<file path="src/rtl/bulls_cows_pkg.sv">
// Shared types and helpers for the Bulls & Cows game controller.
// Display field format is {enable, value[3:0], dp}.
package bulls_cows_pkg;

  typedef enum logic [2:0] {
    SECRET_J1, SECRET_J2, GUESS_J1, GUESS_J2, SCORE, RESULT_J1, RESULT_J2, WIN
  } state_t;

  typedef logic [5:0] digit_t;

  localparam digit_t DIG_BLANK = 6'b0;

  function automatic digit_t mk_digit(input logic [3:0] val, input logic dp);
    return {1'b1, val, dp};
  endfunction

  function automatic logic digits_distinct(input logic [15:0] v);
    logic ok;
    ok = 1'b1;
    for (int i = 0; i < 4; i++)
      for (int j = i + 1; j < 4; j++)
        if (v[4*i +: 4] == v[4*j +: 4]) ok = 1'b0;
    return ok;
  endfunction

endpackage

</file>
<file path="src/rtl/bulls_cows_score.sv">
// Registered bulls/cows scorer: result and a 1-cycle valid pulse one clock after start.
// No backpressure; results hold until the next start.
module bulls_cows_score (
  input  logic        clock,
  input  logic        reset,
  input  logic        start,
  input  logic [15:0] guess,
  input  logic [15:0] secret,
  output logic        valid,
  output logic [2:0]  bulls,
  output logic [2:0]  cows
);

  logic [2:0] bulls_nxt;
  logic [2:0] cows_nxt;
  logic       hit;

  always_comb begin
    bulls_nxt = 3'd0;
    cows_nxt  = 3'd0;
    hit       = 1'b0;
    for (int i = 0; i < 4; i++) begin
      hit = 1'b0;
      if (guess[4*i +: 4] == secret[4*i +: 4]) begin
        bulls_nxt = bulls_nxt + 3'd1;
      end else begin
        for (int j = 0; j < 4; j++)
          if (j != i && guess[4*i +: 4] == secret[4*j +: 4]) hit = 1'b1;
        if (hit) cows_nxt = cows_nxt + 3'd1;
      end
    end
  end

  always_ff @(posedge clock) begin
    if (reset) begin
      valid <= 1'b0;
      bulls <= 3'd0;
      cows  <= 3'd0;
    end else begin
      valid <= start;
      if (start) begin
        bulls <= bulls_nxt;
        cows  <= cows_nxt;
      end
    end
  end

endmodule

</file>
<file path="src/rtl/bulls_cows_game_ctrl.sv">
// Bulls & Cows game sequencer: debounced confirm, secret/guess entry, scoring and display fields.
// Display lags state by one cycle; confirm presses arriving in SCORE are dropped.
module bulls_cows_game_ctrl
  import bulls_cows_pkg::*;
#(
  parameter int DEBOUNCE_CYCLES = 1_000_000,
  parameter int ATTEMPT_W       = 8
) (
  input  logic        clock,
  input  logic        reset,
  input  logic        confirm,
  input  logic [15:0] SW,
  output digit_t      d1,
  output digit_t      d2,
  output digit_t      d3,
  output digit_t      d4,
  output digit_t      d5,
  output digit_t      d6,
  output digit_t      d7,
  output digit_t      d8,
  output state_t      game_state,
  output logic        entry_err
);

  localparam int CW = $clog2(DEBOUNCE_CYCLES + 1);

  state_t               state, state_nxt;
  logic                 sync1, sync2, deb_level, deb_level_q, confirm_evt;
  logic [CW-1:0]        deb_cnt;
  logic [15:0]          sec1, sec2, guess;
  logic                 player;
  logic [ATTEMPT_W-1:0] att1, att2;
  logic                 entry_state, accept, reject, score_start, score_valid;
  logic [2:0]           bulls, cows;
  digit_t [8:1]         disp, disp_nxt;
  logic [7:0]           att_show;
  logic [15:0]          val_show;
  logic                 show_low;

  // Confirm conditioning: 2-flop sync, then level accepted after N equal samples.
  always_ff @(posedge clock) begin
    if (reset) begin
      sync1       <= 1'b0;
      sync2       <= 1'b0;
      deb_level   <= 1'b0;
      deb_level_q <= 1'b0;
      deb_cnt     <= '0;
    end else begin
      sync1       <= confirm;
      sync2       <= sync1;
      deb_level_q <= deb_level;
      if (sync2 == deb_level) begin
        deb_cnt <= '0;
      end else if (deb_cnt == CW'(DEBOUNCE_CYCLES - 1)) begin
        deb_level <= sync2;
        deb_cnt   <= '0;
      end else begin
        deb_cnt <= deb_cnt + 1'b1;
      end
    end
  end

  assign confirm_evt = deb_level & ~deb_level_q;

  assign entry_state = (state == SECRET_J1) || (state == SECRET_J2) ||
                       (state == GUESS_J1)  || (state == GUESS_J2);
  assign accept      = confirm_evt && entry_state && digits_distinct(SW);
  assign reject      = confirm_evt && entry_state && !digits_distinct(SW);
  assign score_start = accept && ((state == GUESS_J1) || (state == GUESS_J2));

  bulls_cows_score u_score (
    .clock  (clock),
    .reset  (reset),
    .start  (score_start),
    .guess  (SW),
    .secret ((state == GUESS_J1) ? sec2 : sec1),
    .valid  (score_valid),
    .bulls  (bulls),
    .cows   (cows)
  );

  always_ff @(posedge clock) begin
    if (reset) state <= SECRET_J1;
    else       state <= state_nxt;
  end

  always_comb begin
    state_nxt = state;
    case (state)
      SECRET_J1: if (accept) state_nxt = SECRET_J2;
      SECRET_J2: if (accept) state_nxt = GUESS_J1;
      GUESS_J1,
      GUESS_J2:  if (accept) state_nxt = SCORE;
      SCORE:     if (score_valid)
                   state_nxt = (bulls == 3'd4) ? WIN : (player ? RESULT_J2 : RESULT_J1);
      RESULT_J1: if (confirm_evt) state_nxt = GUESS_J2;
      RESULT_J2: if (confirm_evt) state_nxt = GUESS_J1;
      WIN:       if (confirm_evt) state_nxt = SECRET_J1;
      default:   state_nxt = SECRET_J1;
    endcase
  end

  always_ff @(posedge clock) begin
    if (reset) begin
      sec1      <= '0;
      sec2      <= '0;
      guess     <= '0;
      player    <= 1'b0;
      att1      <= '0;
      att2      <= '0;
      entry_err <= 1'b0;
    end else begin
      if (reject) entry_err <= 1'b1;
      if (accept) begin
        entry_err <= 1'b0;
        case (state)
          SECRET_J1: sec1 <= SW;
          SECRET_J2: sec2 <= SW;
          GUESS_J1: begin
            guess  <= SW;
            player <= 1'b0;
            if (att1 != '1) att1 <= att1 + 1'b1;
          end
          GUESS_J2: begin
            guess  <= SW;
            player <= 1'b1;
            if (att2 != '1) att2 <= att2 + 1'b1;
          end
          default: ;
        endcase
      end
      if (state == WIN && confirm_evt) begin
        sec1      <= '0;
        sec2      <= '0;
        att1      <= '0;
        att2      <= '0;
        entry_err <= 1'b0;
      end
    end
  end

  always_comb begin
    disp_nxt = '0;
    att_show = (state == GUESS_J2 || (state == WIN && player)) ? 8'(att2) : 8'(att1);
    val_show = SW;
    show_low = 1'b0;
    case (state)
      SECRET_J1, SECRET_J2: begin
        disp_nxt[8] = mk_digit((state == SECRET_J2) ? 4'd2 : 4'd1, 1'b1);
        show_low    = 1'b1;
      end
      GUESS_J1, GUESS_J2: begin
        disp_nxt[8] = mk_digit((state == GUESS_J2) ? 4'd2 : 4'd1, 1'b0);
        disp_nxt[7] = mk_digit(att_show[7:4], 1'b0);
        disp_nxt[6] = mk_digit(att_show[3:0], 1'b0);
        show_low    = 1'b1;
      end
      RESULT_J1, RESULT_J2: begin
        disp_nxt[8] = mk_digit((state == RESULT_J2) ? 4'd2 : 4'd1, 1'b0);
        disp_nxt[7] = mk_digit({1'b0, bulls}, 1'b1);
        disp_nxt[6] = mk_digit({1'b0, cows}, 1'b0);
        val_show    = guess;
        show_low    = 1'b1;
      end
      WIN: begin
        disp_nxt[8] = mk_digit(player ? 4'd2 : 4'd1, 1'b1);
        disp_nxt[7] = mk_digit(att_show[7:4], 1'b0);
        disp_nxt[6] = mk_digit(att_show[3:0], 1'b0);
        val_show    = guess;
        show_low    = 1'b1;
      end
      default: ;
    endcase
    if (show_low)
      for (int k = 0; k < 4; k++) disp_nxt[k+1] = mk_digit(val_show[4*k +: 4], 1'b0);
  end

  always_ff @(posedge clock) begin
    if (reset) disp <= {8{DIG_BLANK}};
    else       disp <= disp_nxt;
  end

  assign {d8, d7, d6, d5, d4, d3, d2, d1} = disp;
  assign game_state = state;

endmodule
</file>
<file path="config.mk">
export PLATFORM = asap7
export DESIGN_NAME = bulls_cows_game_ctrl
export DESIGN_NICKNAME = d
export VERILOG_FILES = /design/src/rtl/bulls_cows_pkg.sv /design/src/rtl/bulls_cows_score.sv /design/src/rtl/bulls_cows_game_ctrl.sv
export SDC_FILE = /design/constraint.sdc
export NUM_CORES = 1
export LEC_CHECK = 0
export BUFFER_PORTS_ARGS = -buffer_cell BUFx2_ASAP7_75t_R
export CAP_MARGIN = 0
export CORE_MARGIN = 1.5
export CORE_UTILIZATION = 40
export CORNER = TC
export CTS_CLUSTER_DIAMETER = 8
export DETAILED_ROUTE_END_ITERATION = 6
export GPL_TIMING_DRIVEN = 0
export MAX_ROUTING_LAYER = M5
export SYNTH_ARGS = -nofsm -noshare
export SYNTH_HDL_FRONTEND = slang
export SYNTH_HIERARCHICAL = 1
export SYNTH_MINIMUM_KEEP_SIZE = 0
export SYNTH_SLANG_ARGS = --single-unit
</file>
<file path="constraint.sdc">
# times in ps, capacitances in fF
create_clock -name clock -period 550 [get_ports clock]
set_input_delay 27.5 -clock clock [delete_from_list [all_inputs] [get_ports clock]]
set_output_delay 27.5 -clock clock [all_outputs]
set_load 5 [all_outputs]
</file>
Word-level counts from Yosys, hierarchy flattened
Index checks and enable logic that the tools add are counted.
- register bits after elaboration: 148
- bits in latches: 0
- memories kept: 0
- memory bits (read-only): 0
- word-level logic and storage cells: 170
- input bits: 19
- RAM bits: 0
- multiplexer cells: 56
- shifts and indexed selects: 0
- equality and inequality tests: 41
- reduce and logical (&&, ||, !) cells: 32
- $add $sub $neg: 9
- divide/modulo/power cells: 0
- multipliers: 0
- bitwise operators: 4
- magnitude comparators: 0
- operators with widths (kind ; count):
    == test 4 bit ; 22
    two-way mux 3 bit ; 16
    two-way mux 16 bit ; 2
    two-way mux 1 bit ; 26
    two-way mux 24 bit ; 1
    case mux 12 bit (2 select lines) ; 1
    case mux 6 bit (4 select lines) ; 1
    case mux 3 bit (7 select lines) ; 1
    adder 20 x 1 -> 20 bit (second input constant) ; 1
    == test 20 bit (second input constant) ; 1
    adder 8 x 1 -> 8 bit (second input constant) ; 2
    != test 8 bit (second input constant) ; 2
    adder 3 x 1 -> 3 bit (second input constant) ; 5
    == test 3 bit (second input constant) ; 5
    two-way mux 2 bit ; 6
    OR reduction 3 bit ; 4
    != test 2 bit (second input constant) ; 5
    AND reduction 2 bit ; 5
    OR reduction 2 bit ; 5
    two-way mux 8 bit ; 1
    AND reduction 7 bit ; 1
    OR reduction 7 bit ; 1
    == test 3 x 2 -> 1 bit (second input constant) ; 2
    logical AND 1 bit ; 6
    other kinds (12) ; 20

Longest topological paths before layout
Gate-level depths: netlist of run 1.
- depth in word-level cells: 18
- gate-level depth with buffers: 13

Cells and area by module
Netlist of run 1, hierarchy kept.
- by module, submodules not included (module ; area an instance (um2) ; times used ; cells an instance):
    bulls_cows_game_ctrl ; 90.411 ; 1 ; 709
    bulls_cows_score ; 19.260 ; 1 ; 137

Worst setup path before layout of run 1
No wires, ideal clock.
- kind: register to register
- start: register state[1], in the netlist game_state[1]
- end: register u_score.cows[1]
- stages on the path, launching flop included: 12
- arrival time: 494.5 ps
- path slack: 48.7 ps
- data required time: 543.2 ps
- path buffers: 3
- cells stage by stage: DFFHQNx1 > BUFx2 > BUFx2 > BUFx2 > OR3x1 > OA21x2 > XOR2x2 > OR4x1 > AND2x2 > FAx1 > OR4x1 > OA211x2
- cells in the longest elaborated chain, start to end: 18
- elaborated cells between the ends (all ways): 55
- those cells by class: add/sub (3); eq/ne (19); mux (25); reduce/logical (8)
- RTL lines (element ; RTL line ; source):
    start: declaration ; bulls_cows_game_ctrl.sv:27 ; state_t state, state_nxt;
    start signal: assignment ; bulls_cows_game_ctrl.sv:84 ; else state <= state_nxt;
    == test 3 x 2 -> 1 bit ; bulls_cows_game_ctrl.sv:66, bulls_cows_game_ctrl.sv:69, bulls_cows_game_ctrl.sv:76 ;
    two-way mux 16 bit ; bulls_cows_game_ctrl.sv:76 ; .secret ((state == GUESS_J1) ? sec2 : sec1),
    == test 4 bit ; bulls_cows_score.sv:28 ; if (j != i && guess[4*i +: 4] == secret[4*j +: 4]) hit = 1'b1;
    two-way mux 1 bit (3 in series) ; bulls_cows_score.sv:28 ;
    two-way mux 1 bit ; bulls_cows_score.sv:24 ; if (guess[4*i +: 4] == secret[4*i +: 4]) begin
    two-way mux 1 bit ; bulls_cows_score.sv:29 ; if (hit) cows_nxt = cows_nxt + 3'd1;
    two-way mux 1 bit ; bulls_cows_score.sv:24 ;
    adder 3 x 1 -> 3 bit ; bulls_cows_score.sv:29 ;
    two-way mux 3 bit ; bulls_cows_score.sv:29 ;
    two-way mux 3 bit ; bulls_cows_score.sv:24 ;
    adder 3 x 1 -> 3 bit ; bulls_cows_score.sv:29 ;
    two-way mux 3 bit ; bulls_cows_score.sv:29 ;
    two-way mux 3 bit ; bulls_cows_score.sv:24 ;
    adder 3 x 1 -> 3 bit ; bulls_cows_score.sv:29 ;
    two-way mux 3 bit ; bulls_cows_score.sv:29 ;
    two-way mux 3 bit ; bulls_cows_score.sv:24 ;
    end signal: assignment ; bulls_cows_score.sv:43 ; cows <= cows_nxt;
    end: declaration ; bulls_cows_score.sv:11 ; output logic [2:0] cows
Parallel ways exist; a longest one is shown, timed or not. The select of a mux whose other input is x is not followed.
A chain may end at the register's enable or synchronous reset.

Worst setup path after layout of run 1
- start: register state[1], in the netlist game_state[1]
- end: register u_score.cows[0]
Same word-level chain as after synthesis.

==> results of run 1 <==
metal layers:
layer,wire length (um),vias up,track usage
M7,0,-,-
M6,0,0,-
M5,61,0,0.0190
M4,104,58,0.0150
M3,1030,282,0.131
M2,1000,3972,0.171
M1,-,2960,-
power by group through the flow:
stage	sequential [mW]	clock, mW	combinational, mW
final	0.284	0.334	0.0705
after global routing	0.284	0.346	0.0734
after CTS	0.284	0.337	0.0708
after detailed placement	0.294	0	0.0695
after global placement	0.294	0	0.0693
after floorplan	0.294	0	0.0555
cell usage in the layout (no fill, tap or decap), types with 16 or more instances in the layout:
cell type	netlist	routed
OR2x2	42	42
BUFx2	45	106
AND2x2	19	19
BUFx10	0	16
OR3x1	33	33
AND3x1	34	34
NAND2x1	57	56
XOR2x2	55	55
DFFHQNx1	131	131
AO221x1	16	16
BUFx6f	17	17
INVx1	130	130
XNOR2x2	57	57
OR4x1	28	28
OA211x2	62	62
OA21x2	27	27
Yosys cell counts (all sizes together), types with 5 or more instances:
| library cell | number |
|---|---|
| AND2 | 19 |
| AND3 | 35 |
| AND4 | 16 |
| AO21 | 8 |
| AO221 | 16 |
| AO32 | 9 |
| AOI21 | 7 |
| BUF | 67 |
| DFFHQN | 131 |
| INV | 133 |
| NAND2 | 57 |
| NOR2 | 16 |
| OA21 | 27 |
| OA211 | 62 |
| OAI21 | 8 |
| OR2 | 42 |
| OR3 | 33 |
| OR4 | 29 |
| OR5 | 5 |
| XNOR2 | 60 |
| XOR2 | 55 |
critical path, stage by stage, from the launching register on:
cell and delay [ps]:
DFFHQNx1 54, BUFx3 32, BUFx2 38, BUFx2 41, OR3x1 35, OA21x2 25
XOR2x2 31, OR4x1 55, AND2x2 35, FAx1 68, BUFx3 33, OA21x2 23
AO32x1 29
registers in the layout, summed over array words and instances (netlist names), 3 cells and up:
| name | cells |
|---|---|
| att1 | 8 |
| att2 | 8 |
| d1 | 5 |
| d2 | 4 |
| d3 | 4 |
| d4 | 4 |
| d6 | 5 |
| d7 | 5 |
| d8 | 4 |
| deb_cnt | 20 |
| game_state | 3 |
| guess | 16 |
| sec1 | 16 |
| sec2 | 16 |
| u_score/bulls | 3 |
| u_score/cows | 3 |
worst paths after layout:
check	cells past startpoint	end	slack, ps	start
hold / removal	3	guess[9]	4	SW[9]
setup reg to reg	12	u_score/cows[0]	31	game_state[1]
hold reg to reg	1	sync2	50	sync1
setup / recovery	12	u_score/cows[0]	31	game_state[1]
kinds of logic after synthesis:
| logic type | count (synthesis) | share of synthesized area |
|---|---|---|
| and+or+nand+nor | 256 | 0.215 |
| buffers and inverters | 200 | 0.112 |
| AOI/OAI and AO/OA | 142 | 0.154 |
| DFF | 131 | 0.348 |
| xor gates and xnor gates | 115 | 0.169 |
| adders and majority gates | 1 | 0.00186 |
| other | 1 | 0.000399 |
final cells by class:
class                   count  area, um2
fillers                  1374        142
multi-input cells         514       59.3
flip-flops and latches    131       38.2
plain buffers              67       6.42
inverters                 133       5.88
repair buffers             64       4.69
clock buffers              19       4.24
well taps                 120       3.50
clock inverters            13       3.27
tie cells                  13      0.569
timing repair:
action	in CTS	in global routing
hold buffers	5	0
hold endpoints to repair	4	0
setup buffers	1	1
pin swaps	1	0
setup endpoints to repair	1	3
gates resized for setup	0	3
metrics by stage:
step | instances | setup TNS (ps) | worst slack (ps)
after floorplan | 858 | 0 | 48.7
final | 1074 | 0 | 30.5
after global placement | 1035 | -9.42 | -9.42
after CTS | 1073 | 0 | 10.6
after detailed placement | 1035 | -8.93 | -8.93
after global routing | 1074 | 0 | 15.1
==> flow_summary.json, run 1 <==
{
  "p_seq_frac": 0.413,
  "worst_pin_slew_ps": 71.6,
  "period_share": 0.945,
  "synthTopCellsByArea": "DFFHQNx1 35%, XNOR2x2 8.3%, XOR2x2 8.0%",
  "vias_per_cell": 6.77,
  "yosysTopAreaCell": "DFFHQNx1",
  "synth.cell_area_um2": 110,
  "critPathArrivalTime_ps": 597,
  "root_buffer": "BUFx4",
  "slew_violations": 0,
  "pwr-share-clk": 0.485,
  "die_w_um": 19.6,
  "synth-seq-area-share": 0.348,
  "yosys_register_bits": 131,
  "cts_tree": "built",
  "clk_path_buf_depth": 2,
  "core_um2": 268,
  "netlist.area_leader.share": 0.348,
  "gp_congestion": 0.611,
  "htreeDepth": 4,
  "grt_use_total": 0.0899,
  "post_dp_cell_area_um2": 118,
  "power.switching_mw": 0.186,
  "min_path_type": "input pin to register",
  "setup_viol": 0,
  "leakagePower_nw": 121,
  "cts.clk_slew.worst_paths_ps": 19,
  "timing.hold.ws_ps": 3.70,
  "rsz0062_at_grt": "no",
  "ys.flop_type": "DFFHQNx1",
  "p_per_area_mw_per_mm2": 5460,
  "crit_type": "register to register",
  "grt_max_degree": 17,
  "drt_iter0_markers": 193,
  "numCtsBuffers": 17,
  "grt-ovfl-total": 0,
  "wirelength_um": 2190,
  "synthArstFlopShare": 0,
  "required_ps": 627,
  "pwr-share-comb": 0.102,
  "portBuffers": 57,
  "wl_per_cell_um": 2.04,
  "relSlewSlack": 0.776,
  "diodes": 0,
  "status": "completed",
  "drc": 0,
  "row_count": 60,
  "syn_to_final_growth_pct": 14.9,
  "max_freq_mhz": 1920,
  "grt_pass1_vias": 6483,
  "finClkSkew_ps": 13.5,
  "ir_worst_vdd_mv": 2.75,
  "final_area_um2": 126,
  "grt_pass1_wl_um": 3400,
  "final.min_clock_period_ps": 519,
  "start_util": 0.410,
  "ys_warn_count": 33,
  "ant_nets": 0,
  "dr_total_vias": 7272,
  "finalPower_mw": 0.688,
  "die_h_um": 19.6,
  "startpoint_type": "register",
  "cts.sinks": 131,
  "worstPathMaxFanout": 10,
  "ios": 71,
  "netlist_instances": 846,
  "power.internal_mw": 0.503,
  "syn_area_per_cell_um2": 0.130,
  "cp-end-kind": "register",
  "final_core_util": 0.471,
  "nets": 961,
  "dieArea_um2": 383,
  "dr.pass1.iters": 4,
  "hold_viol_final": 0,
  "swShare": 0.270,
  "synth_cell_types": 39,
  "drive_gt1_frac": 0.457,
  "dp_hpwl_um": 1630,
  "clk_latency_ps": 93,
  "maxCapViolations": 0
}
(Power assumes the default switching activity.)
==> inputs of run 2 (changes only) <==
Settings changed: CORE_UTILIZATION 40 to 45.
==> run 2 against run 1 <==
Critical path depth unchanged. Count of clock-buffer cells in the layout decreased by 1. Combinational power about the same. Setup slack got worse by 9.7 ps. First-iteration DRC count decreased by 12%. Cell area decreased by 1.6%. Clock power decreased by 14%. Via count decreased by 0.18%. Routed wire length increased by 1.2%. Worst hold slack improved by 5.9 ps. Critical path type unchanged. Critical endpoint is now u_score/cows[1].
==> flow_summary.json, run 2 (synthesis results as in run 1) <==
{
  "clk_path_buf_depth": 2,
  "cts_tree": "built",
  "critPathArrivalTime_ps": 605,
  "dp_hpwl_um": 1640,
  "ff2ff_setup_slack_ps": 21,
  "crit_type": "register to register",
  "leakagePower_nw": 119,
  "drc": 0,
  "largest_reg_flops": 20,
  "die_w_um": 18.6,
  "grt_max_degree": 17,
  "grt_use_total": 0.101,
  "pre_cts_ws_ps": -10.5,
  "maxCapViolations": 0,
  "nets": 961,
  "diodes": 0,
  "largest_register": "deb_cnt",
  "worst_pin_slew_ps": 73.0,
  "drive_gt1_frac": 0.457,
  "endpoint": "u_score/cows[1]",
  "period_share": 0.962,
  "syn_to_final_growth_pct": 13.1,
  "required_ps": 626,
  "drt_iter0_markers": 170,
  "grt_pass1_wl_um": 3450,
  "slew_violations": 0,
  "finClkSkew_ps": 6.50,
  "rsz0062_at_grt": "no",
  "wirelength_um": 2220,
  "ant_nets": 0,
  "final_common_cell": "DFFHQNx1",
  "max_freq_mhz": 1890,
  "vias_per_cell": 6.80,
  "die_h_um": 18.6,
  "core_um2": 239,
  "cts.sinks": 131,
  "final_area_um2": 124,
  "cts.clk_slew.worst_paths_ps": 17,
  "numCtsBuffers": 17,
  "worstPathMaxFanout": 10,
  "startpoint": "game_state[1]",
  "reg2reg_depth": 12,
  "setup_ws_ps": 20.8,
  "ios": 71,
  "r2r-start": "game_state[1]",
  "fillerInstances": 1271,
  "grt_pass1_vias": 6633,
  "post_dp_cell_area_um2": 118,
  "htreeDepth": 4,
  "p_per_area_mw_per_mm2": 5180,
  "relSlewSlack": 0.772,
  "r2r_end": "u_score/cows[1]",
  "ir_worst_vdd_mv": 2.13,
  "clk_latency_ps": 85,
  "status": "completed",
  "min_path_type": "input pin to register",
  "dp_cells": 1029,
  "dieArea_um2": 346,
  "root_buffer": "BUFx4",
  "startpoint_type": "register",
  "finalPower_mw": 0.642,
  "portBuffers": 57,
  "dr.pass1.iters": 4,
  "final_cell_mix": "131 x DFFHQNx1, 130 x INVx1, 106 x BUFx2, 62 x OA211x2, 57 x XNOR2x2",
  "row_count": 57,
  "grt-ovfl-total": 0,
  "final.min_clock_period_ps": 529,
  "setup_viol": 0,
  "dr_total_vias": 7259,
  "hold_viol_final": 0,
  "start_util": 0.458,
  "wl_per_cell_um": 2.08,
  "gp_congestion": 0.594,
  "final_cells": 1068,
  "cp-end-kind": "register"
}
==> run 2: changes by cell type in the layout (fill, tap and decap cells not counted) <==
cell | previous run | this run
BUFx24 | 2 | 0
INVx8 | 2 | 1
CKINVDCx6p67 | 2 | 0
BUFx10 | 16 | 17
INVx5 | 2 | 5
CKINVDCx8 | 2 | 0
CKINVDCx10 | 1 | 0
INVx6 | 1 | 2
INVx3 | 1 | 4
==> run 2: cell type report <==
| cell class | count | area, um2 | share of cell area |
|---|---|---|---|
| Multi-Input combinational cell | 514 | 59.3 | 0.478 |
| Sequential cell | 131 | 38.2 | 0.308 |
| Buffer | 67 | 6.42 | 0.0517 |
| Inverter | 133 | 5.88 | 0.0474 |
| Timing Repair Buffer | 64 | 4.69 | 0.0379 |
| Clock buffer | 18 | 3.57 | 0.0288 |
| Tap cell | 114 | 3.32 | 0.0268 |
| Clock inverter | 14 | 2.07 | 0.0167 |
| Tie cell | 13 | 0.569 | 0.00459 |
==> run 2: worst min path at each step <==
stage	from	slack, ps	cells after the start	end
3_5_place_dp	sync1	49	1	sync2
4_1_cts	SW[8]	7	3	guess[8]
6_report	reset	10	5	u_score/bulls[2]
5_1_grt	SW[7]	7	3	guess[7]
3_3_place_gp	sync1	50	1	sync2
2_1_floorplan	confirm	34	1	sync1
==> run 2: critical path: stages, from the launching register on <==
cell and delay (ps):
DFFHQNx1 62, BUFx3 35, BUFx2 39, BUFx2 40
OR3x1 35, OA21x2 26, XOR2x2 30, OR4x1 56
AND2x2 35, FAx1 59, BUFx3 27, OR4x1 37
OA211x2 36
==> run 2: through the flow <==
step	util	hold slack, ps	TNS, ps
final	0.518	9.57	0
after global routing	0.518	6.95	0
after CTS	0.517	7.02	0
after detailed placement	0.492	49.3	-10.5
after global placement	0.492	49.6	-10.7
after floorplan	-	33.5	0
==> run 2: power breakdown <==
| part | internal [mW] | switching (mW) | leakage, nW |
|---|---|---|---|
| Clock | 0.150 | 0.136 | 7.15 |
| Combinational | 0.0359 | 0.0345 | 83.1 |
| Sequential | 0.284 | 0.000813 | 28.8 |
==> run 2: per-layer routing <==
metal | up-vias | GRT usage | wire (um)
M1 | 2959 | - | -
M2 | 3968 | 0.182 | 976
M3 | 281 | 0.158 | 1080
M4 | 51 | 0.0183 | 113
M5 | 0 | 0.0196 | 50
M6 | 0 | - | 0
M7 | - | - | 0
==> run 2: repair_timing <==
item | 4_1_cts | 5_1_grt
hold buffers | 5 | 0
endpoints found under the hold margin | 2 | 0
gates resized for setup | 1 | 2
pin swaps | 1 | 0
setup endpoints to repair | 2 | 1
setup buffers | 1 | 1
